### config.mk
export PLATFORM = asap7
export DESIGN_NAME = mmio_poll_master
export DESIGN_NICKNAME = d
export VERILOG_FILES = /design/src/rtl/mmio_pkg.sv /design/src/rtl/poll_timer.sv /design/src/rtl/mmio_poll_master.sv
export SDC_FILE = /design/constraint.sdc
export NUM_CORES = 1
export LEC_CHECK = 0
export BUFFER_PORTS_ARGS = -buffer_cell BUFx3_ASAP7_75t_R
export CAP_MARGIN = 5
export CORE_ASPECT_RATIO = 1.75
export CORE_MARGIN = 2
export CORE_UTILIZATION = 45
export CORNER = TC
export DETAILED_ROUTE_END_ITERATION = 8
export PLACE_DENSITY = 0.69
export SYNTH_ARGS = -nofsm -noshare
export SYNTH_HDL_FRONTEND = slang
export SYNTH_SLANG_ARGS = --single-unit
### constraint.sdc
# times in ps, capacitances in fF
create_clock -name clk -period 386 [get_ports clk]
set_input_delay 77.2 -clock clk [delete_from_list [all_inputs] [get_ports clk]]
set_output_delay 77.2 -clock clk [all_outputs]
set_load 5 [all_outputs]
### src/rtl/mmio_pkg.sv
`default_nettype none
// ============================================================================
//  Module   : mmio_pkg
//  Purpose  : Shared bus address map, IO status bit positions and FSM states
//             for the MMIO polling bus master.
//  Revision : 1.0 - initial release
// ============================================================================
package mmio_pkg;

    // IO register byte addresses (bit7 set selects the IO space)
    localparam logic [7:0] STATUS_ADDR = 8'h80;
    localparam logic [7:0] SWITCH_ADDR = 8'h84;
    localparam logic [7:0] LED_ADDR    = 8'h88;

    // Pending-button bits inside the status register
    localparam int BTNL_BIT = 1;
    localparam int BTNR_BIT = 0;

    typedef enum logic [2:0] {
        IDLE  = 3'd0,
        WAIT  = 3'd1,
        POLL  = 3'd2,
        RDSW  = 3'd3,
        WRLED = 3'd4,
        WRLOG = 3'd5,
        CLR   = 3'd6
    } state_t;

endpackage
`default_nettype wire

### src/rtl/poll_timer.sv
`default_nettype none
// ============================================================================
//  Module   : poll_timer
//  Purpose  : Loadable down-counter; after a load, expire is high during the
//             POLL_DIV-th cycle so the caller spends exactly POLL_DIV cycles
//             waiting.
//  Revision : 1.0 - initial release
// ============================================================================
module poll_timer #(
    parameter int POLL_DIV = 16
) (
    input  logic clk,
    input  logic reset,
    input  logic load,
    output logic expire
);

    localparam int            CW       = (POLL_DIV > 1) ? $clog2(POLL_DIV) : 1;
    localparam logic [CW-1:0] LOAD_VAL = CW'(POLL_DIV - 1);

    logic [CW-1:0] r_count;
    logic          r_run;

    // Count down from POLL_DIV-1 after a load; stop once the zero cycle is seen
    always_ff @(posedge clk or posedge reset) begin
        if (reset) begin
            r_count <= '0;
            r_run   <= 1'b0;
        end else if (load) begin
            r_count <= LOAD_VAL;
            r_run   <= 1'b1;
        end else if (expire) begin
            r_run   <= 1'b0;
        end else if (r_run) begin
            r_count <= r_count - 1'b1;
        end
    end

    assign expire = r_run && (r_count == '0);

endmodule
`default_nettype wire

### src/rtl/mmio_poll_master.sv
`default_nettype none
// ============================================================================
//  Module   : mmio_poll_master
//  Purpose  : Bring-up bus initiator. Polls the IO status register; on btnL
//             reads the switches, writes the byte sum to the LEDs and logs it
//             into a circular buffer in data memory; on btnR clears the LEDs.
//  Revision : 1.0 - initial release
// ============================================================================
module mmio_poll_master #(
    parameter int         POLL_DIV  = 16,
    parameter logic [7:0] LOG_BASE  = 8'h40,
    parameter int         LOG_DEPTH = 8
) (
    input  logic        clk,
    input  logic        reset,
    input  logic        en,
    output logic [7:0]  addr,
    output logic        write,
    output logic [31:0] writeData,
    input  logic [31:0] readData,
    output logic        busy,
    output logic [3:0]  log_count
);

    import mmio_pkg::*;

    localparam int PW = (LOG_DEPTH > 1) ? $clog2(LOG_DEPTH) : 1;

    state_t          r_state;
    state_t          w_next;
    logic            w_load;
    logic            w_expire;
    logic [8:0]      w_sum;
    logic [8:0]      r_sum;
    logic [15:0]     r_sw;
    logic [PW-1:0]   r_ptr;
    logic [3:0]      r_log_count;
    logic [7:0]      w_log_addr;
    logic [7:0]      w_addr;
    logic            w_write;
    logic [31:0]     w_wdata;
    logic            w_unused_rd;

    // Only the low half of readData carries information for this master
    assign w_unused_rd = &{1'b0, readData[31:16]};

    // Byte sum of the switch word, widened so the carry is kept
    assign w_sum      = {1'b0, readData[15:8]} + {1'b0, readData[7:0]};
    assign w_log_addr = LOG_BASE + 8'({r_ptr, 2'b00});

    // Restart the poll interval on every entry into WAIT
    assign w_load = (w_next == WAIT) && (r_state != WAIT);

    poll_timer #(
        .POLL_DIV (POLL_DIV)
    ) u_poll_timer (
        .clk    (clk),
        .reset  (reset),
        .load   (w_load),
        .expire (w_expire)
    );

    // State register
    always_ff @(posedge clk or posedge reset) begin
        if (reset) r_state <= IDLE;
        else       r_state <= w_next;
    end

    // Next-state decision; readData is looked at while the read address is on the bus
    always_comb begin
        w_next = r_state;
        case (r_state)
            IDLE:    if (en) w_next = WAIT;
            WAIT:    if (w_expire) w_next = en ? POLL : IDLE;
            POLL: begin
                if (readData[BTNL_BIT])      w_next = RDSW;
                else if (readData[BTNR_BIT]) w_next = CLR;
                else                         w_next = WAIT;
            end
            RDSW:    w_next = WRLED;
            WRLED:   w_next = WRLOG;
            WRLOG:   w_next = WAIT;
            CLR:     w_next = WAIT;
            default: w_next = IDLE;
        endcase
    end

    // Bus values for the state being entered, so they are registered and stable all cycle
    always_comb begin
        w_addr  = 8'h00;
        w_write = 1'b0;
        w_wdata = 32'h0;
        case (w_next)
            POLL:  w_addr = STATUS_ADDR;
            RDSW:  w_addr = SWITCH_ADDR;
            WRLED: begin
                // Entered only from RDSW, so readData still shows the switches
                w_addr  = LED_ADDR;
                w_write = 1'b1;
                w_wdata = {23'b0, w_sum};
            end
            WRLOG: begin
                w_addr  = w_log_addr;
                w_write = 1'b1;
                w_wdata = {7'b0, r_sw, r_sum};
            end
            CLR: begin
                w_addr  = LED_ADDR;
                w_write = 1'b1;
            end
            default: ;
        endcase
    end

    // Registered bus outputs
    always_ff @(posedge clk or posedge reset) begin
        if (reset) begin
            addr      <= 8'h00;
            write     <= 1'b0;
            writeData <= 32'h0;
        end else begin
            addr      <= w_addr;
            write     <= w_write;
            writeData <= w_wdata;
        end
    end

    // Switch capture, log pointer and saturating log counter
    always_ff @(posedge clk or posedge reset) begin
        if (reset) begin
            r_sum       <= 9'h0;
            r_sw        <= 16'h0;
            r_ptr       <= '0;
            r_log_count <= 4'h0;
        end else begin
            if (r_state == RDSW) begin
                r_sum <= w_sum;
                r_sw  <= readData[15:0];
            end
            if (r_state == WRLOG) begin
                r_ptr <= (LOG_DEPTH > 1) ? r_ptr + 1'b1 : '0;
                if (r_log_count != 4'hF) r_log_count <= r_log_count + 4'h1;
            end
        end
    end

    assign busy      = (r_state != IDLE);
    assign log_count = r_log_count;

endmodule
`default_nettype wire

### asap7_excerpts/config.mk
# Some lines of asap7/config.mk
# A value set with ?= is a default, which the design's own settings replace.
export DONT_USE_CELLS          = *x1p*_ASAP7* *xp*_ASAP7*
export DONT_USE_CELLS          += SDF* ICG*
export PLACE_DENSITY ?= 0.60
export MIN_ROUTING_LAYER       ?= M2
export MIN_CLK_ROUTING_LAYER   ?= M4
export MAX_ROUTING_LAYER       ?= M7
### asap7_excerpts/tech.lef
# Some lines of asap7/lef/asap7_tech_1x_201209.lef
LAYER M1
  TYPE ROUTING ;
  DIRECTION VERTICAL ;
  PITCH 0.036 ;
  WIDTH 0.018 ;
END M1
LAYER M2
  TYPE ROUTING ;
  DIRECTION HORIZONTAL ;
  WIDTH 0.018 ;
  PITCH 0.045 0.036 ;
END M2
LAYER M3
  TYPE ROUTING ;
  DIRECTION VERTICAL ;
  PITCH 0.036 ;
  WIDTH 0.018 ;
END M3
LAYER M4
  TYPE ROUTING ;
  DIRECTION HORIZONTAL ;
  PITCH 0.048 ;
  WIDTH 0.024 ;
END M4
LAYER M5
  TYPE ROUTING ;
  DIRECTION VERTICAL ;
  PITCH 0.048 ;
  WIDTH 0.024 ;
END M5
LAYER M6
  TYPE ROUTING ;
  DIRECTION HORIZONTAL ;
  PITCH 0.064 ;
  WIDTH 0.032 ;
END M6
LAYER M7
  TYPE ROUTING ;
  DIRECTION VERTICAL ;
  PITCH 0.064 ;
  WIDTH 0.032 ;
  TYPE ROUTING ;
  DIRECTION VERTICAL ;
END M7
# Some lines of asap7/lef/asap7sc7p5t_28_R_1x_220121a.lef
SITE asap7sc7p5t
  CLASS CORE ;
  SIZE 0.054 BY 0.270 ;
END asap7sc7p5t
### asap7_excerpts/setRC.tcl
# Some lines of asap7/setRC.tcl
# Resistance in kohm and capacitance in fF, per um of wire. Final timing uses extracted values instead.
set_layer_rc -layer M2 -resistance 4.62311E-02 -capacitance 1.84542E-01
set_layer_rc -layer M3 -resistance 3.63251E-02 -capacitance 1.53955E-01
set_layer_rc -layer M4 -resistance 2.03083E-02 -capacitance 1.89434E-01
set_layer_rc -layer M5 -resistance 1.93005E-02 -capacitance 1.71593E-01
set_layer_rc -layer M6 -resistance 1.18619E-02 -capacitance 1.76146E-01
set_layer_rc -layer M7 -resistance 1.25311E-02 -capacitance 1.47030E-01
set_wire_rc -signal -resistance 3.23151E-02 -capacitance 1.73323E-01
set_wire_rc -clock -resistance 5.13971E-02 -capacitance 1.44549E-01
### asap7_excerpts/cells.lib
/* An excerpt, not the whole library; the values are those that the flow read. It holds, for a
   selection of cell families, the type with the most total area after synthesis of the first run.
   Some cells of the worst setup path after synthesis of the first run are included. Some of that
   path's arcs have their delay table, in full. Of an arc's conditions, only those that set its
   delay on the path are kept. All files have the units and conditions of the first. Everything else
   is left out. */
/* asap7/lib/NLDM/asap7sc7p5t_INVBUF_RVT_TT_nldm_220122.lib.gz */
library (asap7sc7p5t_INVBUF_RVT_TT_nldm_211120) {
  delay_model : table_lookup;
  capacitive_load_unit (1,ff);
  leakage_power_unit : "1pW";
  time_unit : "1ps";
  voltage_unit : "1V";
  input_threshold_pct_fall : 50;
  input_threshold_pct_rise : 50;
  nom_temperature : 25;
  nom_voltage : 0.7;
  output_threshold_pct_fall : 50;
  output_threshold_pct_rise : 50;
  slew_lower_threshold_pct_fall : 10;
  slew_lower_threshold_pct_rise : 10;
  slew_upper_threshold_pct_fall : 90;
  slew_upper_threshold_pct_rise : 90;
  operating_conditions (PVT_0P7V_25C) {
    process : 1;
    temperature : 25;
    voltage : 0.7;
  }
  lu_table_template (delay_template_7x7_x1) {
    variable_1 : input_net_transition;
    variable_2 : total_output_net_capacitance;
  }
  cell (INVx1_ASAP7_75t_R) {
    area : 0.04374;
    leakage_power () {
      value : 51.1588;
    }
    pin (Y) {
      direction : output;
      function : "!A";
      timing () {
        related_pin : "A";
        timing_sense : negative_unate;
        timing_type : combinational;
        cell_fall (delay_template_7x7_x1) {
          index_1 ("5, 10, 20, 40, 80, 160, 320");
          index_2 ("0.72, 1.44, 2.88, 5.76, 11.52, 23.04, 46.08");
          values ( \
            "6.00518, 8.39622, 13.0781, 22.4237, 41.1426, 78.379, 153.031", \
            "7.71302, 10.1596, 14.8368, 24.1492, 42.761, 80.0613, 154.617", \
            "10.1061, 13.3743, 18.4017, 27.697, 46.399, 83.5346, 158.105", \
            "13.269, 17.8226, 24.5832, 35.049, 53.655, 90.7296, 165.181", \
            "17.3575, 23.7179, 33.1966, 47.1425, 68.0362, 105.158, 179.514", \
            "22.5185, 31.2389, 44.3655, 63.7283, 92.1292, 134.491, 208.906", \
            "28.6074, 40.4989, 58.5851, 85.3283, 124.678, 182.428, 267.697" \
          );
        }
      }
    }
    pin (A) {
      direction : input;
      capacitance : 0.619928;
    }
  }
}
/* asap7/lib/NLDM/asap7sc7p5t_OA_RVT_TT_nldm_211120.lib.gz */
library (asap7sc7p5t_OA_RVT_TT_nldm_211120) {
  cell (OA21x2_ASAP7_75t_R) {
    area : 0.10206;
    leakage_power () {
      value : 177.822;
    }
    pin (Y) {
      direction : output;
      function : "(A1 * B) + (A2 * B)";
    }
    pin (A1) {
      direction : input;
      capacitance : 0.554684;
    }
    pin (A2) {
      direction : input;
      capacitance : 0.584891;
    }
    pin (B) {
      direction : input;
      capacitance : 0.572654;
    }
  }
}
/* asap7/lib/NLDM/asap7sc7p5t_SEQ_RVT_TT_nldm_220123.lib */
library (asap7sc7p5t_SEQ_RVT_TT_nldm_220123) {
  cell (DFFASRHQNx1_ASAP7_75t_R) {
    area : 0.37908;
    leakage_power () {
      value : 288.555;
    }
    pin (QN) {
      direction : output;
      function : "IQN";
    }
    pin (CLK) {
      direction : input;
      capacitance : 0.462899;
    }
    pin (D) {
      direction : input;
      capacitance : 0.561679;
    }
    pin (RESETN) {
      direction : input;
      capacitance : 0.73979;
    }
    pin (SETN) {
      direction : input;
      capacitance : 1.07945;
    }
    ff (IQN,IQNN) {
      clear : "!SETN";
      clocked_on : "CLK";
      next_state : "!D";
      preset : "!RESETN";
    }
  }
}
/* asap7/lib/NLDM/asap7sc7p5t_SIMPLE_RVT_TT_nldm_211120.lib.gz */
library (asap7sc7p5t_SIMPLE_RVT_TT_nldm_211120) {
  lu_table_template (delay_template_7x7_x1) {
    variable_1 : input_net_transition;
    variable_2 : total_output_net_capacitance;
  }
  cell (AND2x2_ASAP7_75t_R) {
    area : 0.08748;
    leakage_power () {
      value : 149.786;
    }
    pin (Y) {
      direction : output;
      function : "(A * B)";
      timing () {
        related_pin : "A";
        timing_sense : positive_unate;
        timing_type : combinational;
        cell_fall (delay_template_7x7_x1) {
          index_1 ("5, 10, 20, 40, 80, 160, 320");
          index_2 ("1.44, 2.88, 5.76, 11.52, 23.04, 46.08, 92.16");
          values ( \
            "19.9919, 23.1239, 28.4419, 38.1415, 57.0317, 94.551, 169.473", \
            "21.725, 24.9537, 30.1952, 40.002, 58.8645, 96.4032, 171.287", \
            "25.4196, 28.5315, 33.8085, 43.554, 62.4467, 99.9708, 174.893", \
            "32.0602, 35.2617, 40.5906, 50.3558, 69.2527, 106.786, 181.715", \
            "42.0096, 45.4473, 51.0381, 60.9304, 79.8153, 117.313, 192.227", \
            "56.0245, 59.8294, 65.762, 75.786, 94.7709, 132.358, 207.182", \
            "75.3548, 79.7091, 86.2756, 96.7841, 115.751, 153.2, 228.1" \
          );
        }
      }
    }
    pin (A) {
      direction : input;
      capacitance : 0.483326;
    }
    pin (B) {
      direction : input;
      capacitance : 0.526322;
    }
  }
  cell (MAJx2_ASAP7_75t_R) {
    area : 0.13122;
    pin (Y) {
      direction : output;
      function : "(A * B) + (A * C) + (B * C)";
      timing () {
        related_pin : "C";
        timing_sense : positive_unate;
        timing_type : combinational;
        when : "(!A * B)";
        cell_fall (delay_template_7x7_x1) {
          index_1 ("5, 10, 20, 40, 80, 160, 320");
          index_2 ("1.44, 2.88, 5.76, 11.52, 23.04, 46.08, 92.16");
          values ( \
            "27.1026, 30.654, 36.5086, 46.7065, 65.8418, 103.434, 178.365", \
            "28.7274, 32.2831, 38.1369, 48.3379, 67.4714, 105.066, 179.999", \
            "31.6061, 35.1627, 41.0159, 51.2183, 70.3566, 107.958, 182.889", \
            "36.8218, 40.3671, 46.2383, 56.4334, 75.5673, 113.171, 188.101", \
            "44.6411, 48.3506, 54.463, 64.8294, 84.0649, 121.66, 196.604", \
            "55.4399, 59.5234, 65.8787, 76.5576, 95.9765, 133.694, 208.677", \
            "70.453, 75.0153, 81.9651, 93.1067, 112.764, 150.518, 225.639" \
          );
        }
      }
    }
    pin (A) {
      direction : input;
      capacitance : 0.597618;
    }
    pin (B) {
      direction : input;
      capacitance : 1.12771;
    }
    pin (C) {
      direction : input;
      capacitance : 0.95901;
    }
  }
  cell (NOR2x1_ASAP7_75t_R) {
    area : 0.08748;
    leakage_power () {
      value : 82.0628;
    }
    pin (Y) {
      direction : output;
      function : "(!A * !B)";
    }
    pin (A) {
      direction : input;
      capacitance : 1.00136;
    }
    pin (B) {
      direction : input;
      capacitance : 1.01718;
    }
  }
}
; ---- Use of the excerpt's cells after synthesis of the first run
[synth_cells_by_type]
columns = cell_type, n, area_um2
row1 = DFFASRHQNx1, 70, 26.536
row2 = OA21x2, 24, 2.449
row3 = INVx1, 50, 2.187
row4 = NOR2x1, 23, 2.012
row5 = AND2x2, 19, 1.662
row6 = MAJx2, 3, 0.394
row7 = other types (37), 136, 14.930
row8 = total, 325, 50.170

; ---- Slew, load and delay along the worst setup path after synthesis of the first run
; Ideal clock, no wire load.
[synth_launch]
path_kind = input port to flip-flop
input_arrival_ps = 77.2
[synth_path_arcs]
columns = cell_type, arc, edges, in_slew_ps, load_fF, arc_delay_ps
row1 = BUFx6f, A to Y, fall to fall, 0.0, 5.57, 16.1
row2 = AND2x2, A to Y, fall to fall, 11.0, 1.49, 22.2
row3 = FAx1, CI to CON, fall to rise, 10.2, 1.56, 26.9
row4 = INVx1, A to Y, rise to fall, 47.2, 0.96, 15.6
row5 = MAJx2, C to Y, fall to fall, 17.2, 1.69, 31.4
row6 = OA21x2, A2 to Y, fall to fall, 13.1, 1.44, 26.1
row7 = XOR2x2, B to Y, fall to rise, 11.4, 0.97, 33.5
row8 = AO22x1, A2 to Y, rise to rise, 10.7, 0.56, 22.4
[synth_path_end]
t_arrival_ps = 271.5
t_required_ps = 365.4
path_slack_ps = 93.9

==> metrics.md, run 1 <==
| Metric | Value |
|---|---|
| Outcome | `finished clean` |
| Footprint of the multi-input gates | `slightly below 20 um2` |
| Period minus WS final | `between 300 and 400 ps` |
| Worst vdd ir | `0.002086 V` |
| Maximum buffer depth of the clock tree | `2` |
| Drt via density | `between 5 and 6` |
| Sequential cell area | `roughly 27 um2` |
| R2r endpoint | `writeData[6]$_DFF_PP0_` |
| Post-CTS Resized | `0` |
| Die Height | `around 18 um` |
| Crit path required time | `approximately 310 ps` |
| Largest family of logic cells by synthesized area | `simple AND/OR/NAND/NOR gates` |
| Yosys reg bits | `70` |
| Syn avg cell area | `approximately 0.15 um2` |
| Vias in the first global route | `2929` |
| Area of the mapped netlist | `roughly 50 um2` |
| Sequential share of the synthesized area | `around 53%` |
| Internal | `between 400 and 500 uW` |
| Dpl cells | `about 540` |
| Largest net degree at the start of global routing | `slightly above 70` |
| First-iteration detailed-routing DRC count | `91` |
| Post-route DRC | `0` |
| Clock skew | `3.606 ps` |
| Fraction of layout cells with a size suffix above 1 | `between 30% and 40%` |
| Crit path arrival time | `approximately 230 ps` |
| Slew at the pin closest to its max-slew limit | `roughly 130 ps` |
| Sw Share | `between 30% and 40%` |
| Die area | `~220 um2` |
| Relative slew margins | `between 50 and 60%` |
| Fin area | `just over 60 um2` |
| Hold path depth | `2` |
| Endpoints failing setup | `0` |
| Simple-gate area share of the yosys netlist | `about 16%` |
| CTS clock-pin slew for the worst setup and hold paths | `21 ps` |
| DP HPWL | `703.3 um` |
| RSZ-0062 raised after global routing | `false` |
| TritonCTS clock tree | `done` |
| R2R setup slack | `around 90 ps` |
| PnR worst setup slack | `just under 80 ps` |
| Synth warn | `1` |
| Xor and xnor area share after synthesis | `under 10%` |
| Setup TNS | `0 ps` |
| Worst r2r path cells | `4` |
| Drt total wl | `901 um` |
| Overflow after GRT | `0` |
| Pwr Density | `~11000 mW/mm2` |
| Setup Fix Bufs, Post-CTS | `0` |
| Worst slack at placement | `between 60 and 70 ps` |
| Crit path to | `busy` |
| Commonest non-fill, non-tap cells in the layout | `DFFASRHQNx1 (70), TIEHIx1 (70), BUFx3 (57)` |
| Vias | `~3.1k` |
| Clock power share | `21.5%` |
| Fin cells | `557` |
| Router iterations before antenna repair | `2` |
| # diodes | `0` |
| Critical Path Max Stage Delay | `around 96 ps` |
| I/O pin cnt | `81` |
| Leakage | `between 40 and 50 nW` |
| Clk Latency, worst-skew pair | `about 62 ps` |
| Tcrit/Tclk final | `around four fifths` |
| Maximum clock rate | `roughly 3300 MHz` |
| All-Layer GR Usage | `under 10%` |
| CTS buffer count | `9` |
| Seq pwr share | `between 40 and 50%` |
| Port Buf Inserts | `between 50 and 60` |
| Worst hold path class | `in2reg` |
| Combinational power share | `between 30 and 40%` |
| Mapped Cells | `around 330` |
| Max stage delay cell, worst path | `DFFASRHQNx1` |
| Placed Area | `between 50 and 60 um2` |
| WL per Instance | `about 1.6 um` |
| Netlist cell types | `43` |
| Critical Path Sink Type | `primary output` |
| CTS sink cnt | `70` |
| Synthesized-area fraction occupied by adder cells | `under 10%` |
| Initial core utilization | `between 40% and 50%` |
| Core area | `108.6 um2` |
| Setup CP Type | `reg2out` |
| First-pass GRT wire length | `between 1000 and 1500 um` |
| ANT nets after route | `0` |
| Area growth from synthesis to layout | `22.75%` |
| Critical path peak fanout | `9` |
| Worst-path cell chain | `AND3x1 -> INVx1 -> BUFx3` |
| Max Slew Vio Count | `0` |
| Clock tree root driver cell | `BUFx4` |
| Endpoints failing hold | `0` |
| Worst R2R Start | `r_state[0]$_DFF_PP0_` |
| Die Wd | `around 12 um` |
| Final #Nets | `486` |
| GP Congestion | `0.5415` |
| CP Launch Point | `r_state[2]$_DFF_PP0_` |
| # fillers | `617` |
| H-tree depth | `3` |
| Post-synthesis compound-gate area fraction | `15.69%` |
| Sw Pwr | `approximately 240 uW` |
| CTS Hold Bufs | `0` |
| Hold Slack | `approximately 38 ps` |
| Max_cap viols | `0` |
| CP Launch Type | `register` |
| FP Rows | `slightly above 50` |
==> cell families after synthesis <==
kind of cell	Yosys count
compound gates	66
xor+xnor	16
fa+ha+maj	5
buf+inv	75
flops	70
other cells	2
simple gates	91
==> synth_stat cells, drive strengths merged <==
library cell	number	area [um2]
OA211	5	0.5832
OA22	1	0.1458
MAJ	4	0.5395
TIEHI	1	0.04374
AOI211	1	0.1750
NAND2	18	1.575
AND2	19	1.662
AND5	1	0.1166
BUF	22	1.881
OAI22	3	0.4374
AO32	2	0.2333
AOI21	9	1.050
DFFASRHQN	70	26.54
XOR2	9	1.443
TIELO	1	0.04374
OR3	8	0.7144
AND4	2	0.2041
INV	53	2.391
XNOR2	7	1.137
AO22	4	0.5395
AND3	8	0.6998
OA21	24	2.449
OAI21	4	0.4666
AO211	1	0.2333
AO21	6	0.5395
AOI221	1	0.2041
OA221	1	0.2333
NOR2	23	2.012
OR4	1	0.1021
OR2	11	0.9914
AO221	3	0.4374
FA	1	0.2041
AOI22	1	0.1458
==> critical path: cells and delay by family (launching register included) <==
| family | cells | cell delay, ps |
|---|---|---|
| flops | 1 | 96 |
| simple gates | 1 | 39 |
| buf+inv | 2 | 32 |
==> sequential cells by signal, indices dropped and copies added (netlist names) <==
name and count:
log_count 4, addr 5, writeData 25, u_poll_timer.r_run 1, r_sw 16, r_state 3
u_poll_timer.r_count 4, r_ptr 3, r_sum 9
==> worst min-delay path by stage <==
stage                              start                      to  slack (ps)
global route                readData[11]    r_sw[11]$_DFFE_PP0P_          35
finish                      readData[11]    r_sw[11]$_DFFE_PP0P_          38
floorplan           r_sum[5]$_DFFE_PP0P_  writeData[5]$_DFF_PP0_          55
detailed placement  r_sum[5]$_DFFE_PP0P_  writeData[5]$_DFF_PP0_          58
global placement    r_sum[5]$_DFFE_PP0P_  writeData[5]$_DFF_PP0_          56
CTS                          readData[8]     r_sw[8]$_DFFE_PP0P_          37
==> routing by layer <==
layer,vias to the layer above,wire length [um],global-route usage [%]
M7,-,0,0
M6,0,0,0
M5,0,59,2.895
M4,50,79,2.483
M3,147,478,11.02
M2,1681,284,9.400
M1,1193,-,-
==> layout make-up <==
class                      count  area share (%)
sequential                    70           43.09
inverter                      53           3.906
tap                          102           4.830
clock buffer                  14           2.580
timing repair buffer          58           8.333
tie                           80           5.682
clock inverter                 2          0.2841
multi-input combinational    178           31.30
==> per-stage QoR <==
step                      power [mW]  util [%]
final                         0.6892     56.73
after global routing          0.7146     56.73
after CTS                     0.6929     56.73
after detailed placement      0.5465     55.10
after global placement        0.5419     55.10
after floorplan               0.5101         -
==> power groups by stage <==
| stage | combinational [mW] | clock (mW) | sequential (mW) |
|---|---|---|---|
| CTS | 0.234 | 0.150 | 0.309 |
| finish | 0.233 | 0.148 | 0.308 |
| global placement | 0.230 | 0 | 0.312 |
| floorplan | 0.204 | 0 | 0.306 |
| detailed placement | 0.233 | 0 | 0.314 |
| global route | 0.245 | 0.157 | 0.313 |
(Power assumes the default switching activity.)
==> inputs of run 2 (changes only) <==
clock period = 310 ps   (was 386 ps; I/O delays follow)
==> metrics.md, run 2 (synthesis results as in run 1) <==
| Metric | Value |
|---|---|
| Clk Latency, worst-skew pair | `62 ps (about the same)` |
| Final #Nets | `492 (+1.2%)` |
| GP Congestion | `0.5591 (+3.3%)` |
| Max FFs per register | `25 (unchanged)` |
| Crit path required time | `248 ps (-61 ps)` |
| Dpl cells | `547 (+1.1%)` |
| First-iteration detailed-routing DRC count | `111 (+22%)` |
| Die area | `215.3 um2 (unchanged)` |
| Fraction of layout cells with a size suffix above 1 | `36.30% (+0.70 points)` |
| Area growth from synthesis to layout | `23.86%` |
| Clock power share | `21.5% (about the same)` |
| Clock skew | `3.276 ps (-0.3295 ps)` |
| Internal | `570.7 uW (+26%)` |
| WL per Instance | `1.600 um (-1.1%)` |
| CTS Hold Bufs | `0 (unchanged)` |
| Core area | `108.6 um2 (unchanged)` |
| Worst R2R Start | `r_state[0]$_DFF_PP0_` |
| CTS clock-pin slew for the worst setup and hold paths | `21 ps (about the same)` |
| First-pass GRT wire length | `1461 um (-1.7%)` |
| Drt via density | `5.463 (-0.92%)` |
| Setup Fix Bufs, Post-CTS | `0 (unchanged)` |
| Vias in the first global route | `2986 (+1.9%)` |
| Tcrit/Tclk final | `approximately 93%` |
| All-Layer GR Usage | `5.240% (-0.029 points)` |
| Seq pwr share | `43.9% (-0.8 points)` |
| FP Rows | `51 (unchanged)` |
| Combinational power share | `34.6% (+0.8 points)` |
| # fillers | `615 (-0.32%)` |
| Worst r2r path cells | `5 (+1)` |
| Largest net degree at the start of global routing | `46 (-35%)` |
| RSZ-0062 raised after global routing | `false` |
| Maximum clock rate | `between 3000 and 4000 MHz` |
| Top Registers | `writeData: 25 flops, r_sw: 16 flops, r_sum: 9 flops` |
| Crit path arrival time | `227 ps (-3 ps)` |
| R2r endpoint | `r_sw[1]$_DFFE_PP0P_` |
| Router iterations before antenna repair | `3 (+1)` |
| CP Launch Type | `register` |
| CTS sink cnt | `70 (unchanged)` |
| Slew at the pin closest to its max-slew limit | `121.3 ps (-8.066 ps)` |
| Max_cap viols | `0 (unchanged)` |
| Drt total wl | `899 um (-0.22%)` |
| Worst hold path class | `in2async` |
| Critical Path Sink Type | `primary output` |
| Commonest non-fill, non-tap cells in the layout | `DFFASRHQNx1 (70), TIEHIx1 (70), BUFx3 (63)` |
| Hold Slack | `17.23 ps (-21.05 ps)` |
| Fin cells | `562 (+0.90%)` |
| Sw Share | `33.87% (-0.34 points)` |
| Port Buf Inserts | `54 (unchanged)` |
| Leakage | `43.76 nW (+2.9%)` |
| Endpoints failing setup | `0 (unchanged)` |
| Initial core utilization | `46.21% (unchanged)` |
| Pwr Density | `13890 mW/mm2 (+24%)` |
| Post-CTS Resized | `0 (unchanged)` |
| Most flop-heavy register | `writeData` |
| Max Slew Vio Count | `0 (unchanged)` |
| DP HPWL | `718.1 um (+2.1%)` |
| Outcome | `finished clean` |
| ANT nets after route | `0 (unchanged)` |
| H-tree depth | `3 (unchanged)` |
| I/O pin cnt | `81 (unchanged)` |
| Critical path peak fanout | `7 (-2)` |
| Maximum buffer depth of the clock tree | `2 (unchanged)` |
| TritonCTS clock tree | `done` |
| Setup TNS | `0 ps (unchanged)` |
| Die Wd | `11.98 um (unchanged)` |
| Relative slew margins | `62.10% (+2.5 points)` |
| Sw Pwr | `292.3 uW (+24%)` |
| Setup CP Type | `reg2out` |
| Endpoints failing hold | `0 (unchanged)` |
| Overflow after GRT | `0 (unchanged)` |
| CTS buffer count | `9 (unchanged)` |
| Vias | `3070 (-0.033%)` |
| Worst vdd ir | `0.003645 V (+75%)` |
| Period minus WS final | `between 200 and 300 ps` |
| Clock tree root driver cell | `BUFx4` |
| R2R setup slack | `56 ps (-33 ps)` |
| Post-route DRC | `0 (unchanged)` |
| Die Height | `17.97 um (unchanged)` |
| # diodes | `0 (unchanged)` |
[run 2: changes by cell type in the layout (fill, tap and decap cells not counted), sizes merged]
| cell | change |
|---|---|
| BUF | +5 |
[run 2: area by class of cell]
type	count	area [um2]	share of cell area, %
Clock inverter	2	0.1604	0.2581
Multi-Input combinational cell	178	19.27	31.02
Timing Repair Buffer	64	5.715	9.198
Inverter	53	2.406	3.871
Sequential cell	70	26.54	42.70
Clock buffer	13	1.575	2.534
Tap cell	102	2.974	4.786
Tie cell	80	3.499	5.631
[run 2: worst max-delay path by stage]
stage / startpoint / end / slack, ps / cells after the start
2_1_floorplan: readData[0] / writeData[4]$_DFF_PP0_ / 33 / 8
3_3_place_gp: readData[8] / writeData[4]$_DFF_PP0_ / 21 / 8
3_5_place_dp: readData[8] / writeData[4]$_DFF_PP0_ / 21 / 8
4_1_cts: r_state[2]$_DFF_PP0_ / busy / 18 / 4
5_1_grt: r_state[2]$_DFF_PP0_ / busy / 11 / 4
6_report: r_state[2]$_DFF_PP0_ / busy / 21 / 4
[run 2: critical path, stage by stage, from the launching register on]
cell         delay, ps
DFFASRHQNx1         74
BUFx3               33
AND3x1              26
INVx1                8
BUFx3               23
[run 2: per-layer routing]
layer  track usage [%]  up-vias  routed length [um]
M3               11.09      130                 471
M4               2.881       41                  85
M5               2.895        0                  62
M7                   0        -                   0
M2               8.806     1696                 279
M6                   0        0                   0
M1                   -     1203                   -
[run 2: power by group through the flow]
stage / combinational (mW) / sequential, mW / clock, mW
after global placement: 0.296 / 0.384 / 0
after global routing: 0.314 / 0.385 / 0.196
after CTS: 0.300 / 0.380 / 0.188
final: 0.298 / 0.379 / 0.185
after floorplan: 0.254 / 0.381 / 0
after detailed placement: 0.299 / 0.386 / 0
[run 2: metrics by stage]
stage          util (%)  area, um2  total power, mW  setup slack, ps
2_1_floorplan         -      53.58           0.6351            33.10
3_3_place_gp      55.64      60.40           0.6799            21.00
3_5_place_dp      55.64      60.40           0.6849            21.07
4_1_cts           57.24      62.14           0.8685            18.33
5_1_grt           57.24      62.14           0.8948            11.00
6_report          57.24      62.14           0.8631            20.74
==> inputs of run 3 (changes only) <==
BUFFER_PORTS_ARGS = -buffer_cell BUFx2_ASAP7_75t_R   (was -buffer_cell BUFx3_ASAP7_75t_R)
==> metrics.md, run 3 (synthesis results as in run 1) <==
| Metric | Value |
|---|---|
| Endpoints failing hold | `0 (unchanged)` |
| Post-CTS Resized | `0 (unchanged)` |
| Dpl cells | `545 (-0.37%)` |
| Setup Fix Bufs, Post-CTS | `0 (unchanged)` |
| TritonCTS clock tree | `done` |
| Core area | `108.6 um2 (unchanged)` |
| Clk Latency, worst-skew pair | `62 ps (about the same)` |
| Critical Path Max Stage Delay | `96 ps (+22 ps)` |
| Sequential cell area | `26.54 um2 (unchanged)` |
| H-tree depth | `3 (unchanged)` |
| Footprint of the multi-input gates | `19.27 um2 (unchanged)` |
| CP Launch Type | `register` |
| Worst slack at placement | `16.64 ps (-4.426 ps)` |
| Worst vdd ir | `0.003309 V (-9.2%)` |
| Maximum clock rate | `3403 MHz (-1.6%)` |
| Hold Slack | `19.40 ps (+2.172 ps)` |
| Critical path peak fanout | `9 (+2)` |
| Commonest non-fill, non-tap cells in the layout | `DFFASRHQNx1 (70), TIEHIx1 (70), BUFx2 (54)` |
| Endpoints failing setup | `0 (unchanged)` |
| PnR worst setup slack | `16.15 ps (-4.590 ps)` |
| CTS sink cnt | `70 (unchanged)` |
| Router iterations before antenna repair | `4 (+1)` |
| Crit path arrival time | `232 ps (+5 ps)` |
| Period minus WS final | `293.8 ps (+4.590 ps)` |
| Setup CP Type | `reg2out` |
| RSZ-0062 raised after global routing | `false` |
| FP Rows | `51 (unchanged)` |
| Overflow after GRT | `0 (unchanged)` |
| Largest net degree at the start of global routing | `47 (+2.2%)` |
| Die Wd | `11.98 um (unchanged)` |
| Area growth from synthesis to layout | `22.41%` |
| DP HPWL | `700.9 um (-2.4%)` |
| Critical Path Sink Type | `primary output` |
| Final #Nets | `490 (-0.41%)` |
| I/O pin cnt | `81 (unchanged)` |
| Die area | `215.3 um2 (unchanged)` |
| First-iteration detailed-routing DRC count | `64 (-42%)` |
| WL per Instance | `1.579 um (-1.3%)` |
| Die Height | `17.97 um (unchanged)` |
| Max_cap viols | `0 (unchanged)` |
| Tcrit/Tclk final | `94.79% (+1.5 points)` |
| Max FFs per register | `25 (unchanged)` |
| Post-route DRC | `0 (unchanged)` |
| Max Slew Vio Count | `0 (unchanged)` |
| CTS buffer count | `9 (unchanged)` |
| Fin area | `61.41 um2 (-1.2%)` |
| Drt total wl | `886 um (-1.4%)` |
| # fillers | `607 (-1.3%)` |
| Placed Area | `59.44 um2 (-1.6%)` |
| Pwr Density | `14230 mW/mm2 (+2.4%)` |
| CTS Hold Bufs | `0 (unchanged)` |
| Fin cells | `561 (-0.18%)` |
| Outcome | `finished clean` |
| # diodes | `0 (unchanged)` |
| Crit path required time | `248 ps (about the same)` |
| Vias | `3041 (-0.94%)` |
| Top Registers | `writeData: 25 flops, r_sw: 16 flops, r_sum: 9 flops` |
| Worst-path cell chain | `AND3x1 -> INVx1 -> BUFx2` |
| Relative slew margins | `65.54% (+3.4 points)` |
| Max stage delay cell, worst path | `DFFASRHQNx1` |
| Port Buf Inserts | `54 (unchanged)` |
| Fraction of layout cells with a size suffix above 1 | `36.17% (-0.14 points)` |
| Clock tree root driver cell | `BUFx4` |
| Routed wl M3 | `469 um (-0.42%)` |
| GP Congestion | `0.5480 (-2.0%)` |
| Clock skew | `3.775 ps (+0.4988 ps)` |
| Drt via density | `5.421 (-0.77%)` |
| Slew at the pin closest to its max-slew limit | `110.3 ps (-10.99 ps)` |
| All-Layer GR Usage | `5.075% (-0.16 points)` |
| M4 wire len | `86 um (+1.2%)` |
| ANT nets after route | `0 (unchanged)` |
| Maximum buffer depth of the clock tree | `2 (unchanged)` |
| WL M2 | `275 um (-1.4%)` |
| Leakage | `40.90 nW (-6.5%)` |
| Worst hold path class | `in2async` |
| Vias in the first global route | `2982 (-0.13%)` |
| Initial core utilization | `46.21% (unchanged)` |
| First-pass GRT wire length | `1439 um (-1.5%)` |
| CTS clock-pin slew for the worst setup and hold paths | `23 ps (about the same)` |
| Setup TNS | `0 ps (unchanged)` |
| Most flop-heavy register | `writeData` |
[run 3: path summary, 6_finish.rpt]
kind / startpoint / end / slack (ps) / depth (start not counted)
worst min register to register: r_sum[5]$_DFFE_PP0P_ / writeData[5]$_DFF_PP0_ / 57 / 1
worst min-delay path: reset / addr[6]$_DFF_PP0_ / 19 / 2
max in group asynchronous: reset / u_poll_timer.r_count[0]$_DFFE_PP0P_ / 196 / 3
worst max-delay path: r_state[2]$_DFF_PP0_ / busy / 16 / 3
worst max register to register: r_state[2]$_DFF_PP0_ / r_sum[5]$_DFFE_PP0P_ / 43 / 5
min in group clk: readData[11] / r_sw[11]$_DFFE_PP0P_ / 26 / 2
[run 3: area by class of cell]
class	instances	share of cell area, %
inverter	53	3.917
timing repair buffer	62	7.740
tie	80	5.698
multi-input combinational	178	31.39
clock buffer	13	2.778
tap	102	4.843
clock inverter	3	0.4274
sequential	70	43.21
[run 3: power breakdown]
part / internal (mW) / switching [mW]
Clock: 0.108 / 0.0948
Combinational: 0.149 / 0.142
Sequential: 0.319 / 0.0607
[run 3: routing by layer]
| layer | vias up | track usage, % | share of wire, % |
|---|---|---|---|
| M1 | 1201 | - | - |
| M2 | 1666 | 8.741 | 31 |
| M3 | 134 | 10.98 | 53 |
| M4 | 40 | 2.610 | 9.7 |
| M5 | 0 | 2.431 | 6.1 |
| M6 | 0 | 0 | 0 |
| M7 | - | 0 | 0 |
[run 3: metrics by stage]
stage	power (mW)	util (%)
3_5_place_dp	0.6774	54.75
6_report	0.8736	56.57
4_1_cts	0.8794	56.57
5_1_grt	0.9061	56.57
3_3_place_gp	0.6730	54.75
2_1_floorplan	0.6351	-
[run 3: worst max-delay path: cells and delay by family, from the launching register on]
family                 cells  cell delay, ps
AND/OR/NAND/NOR            1              38
flip-flops                 1              96
buffers and inverters      2              35
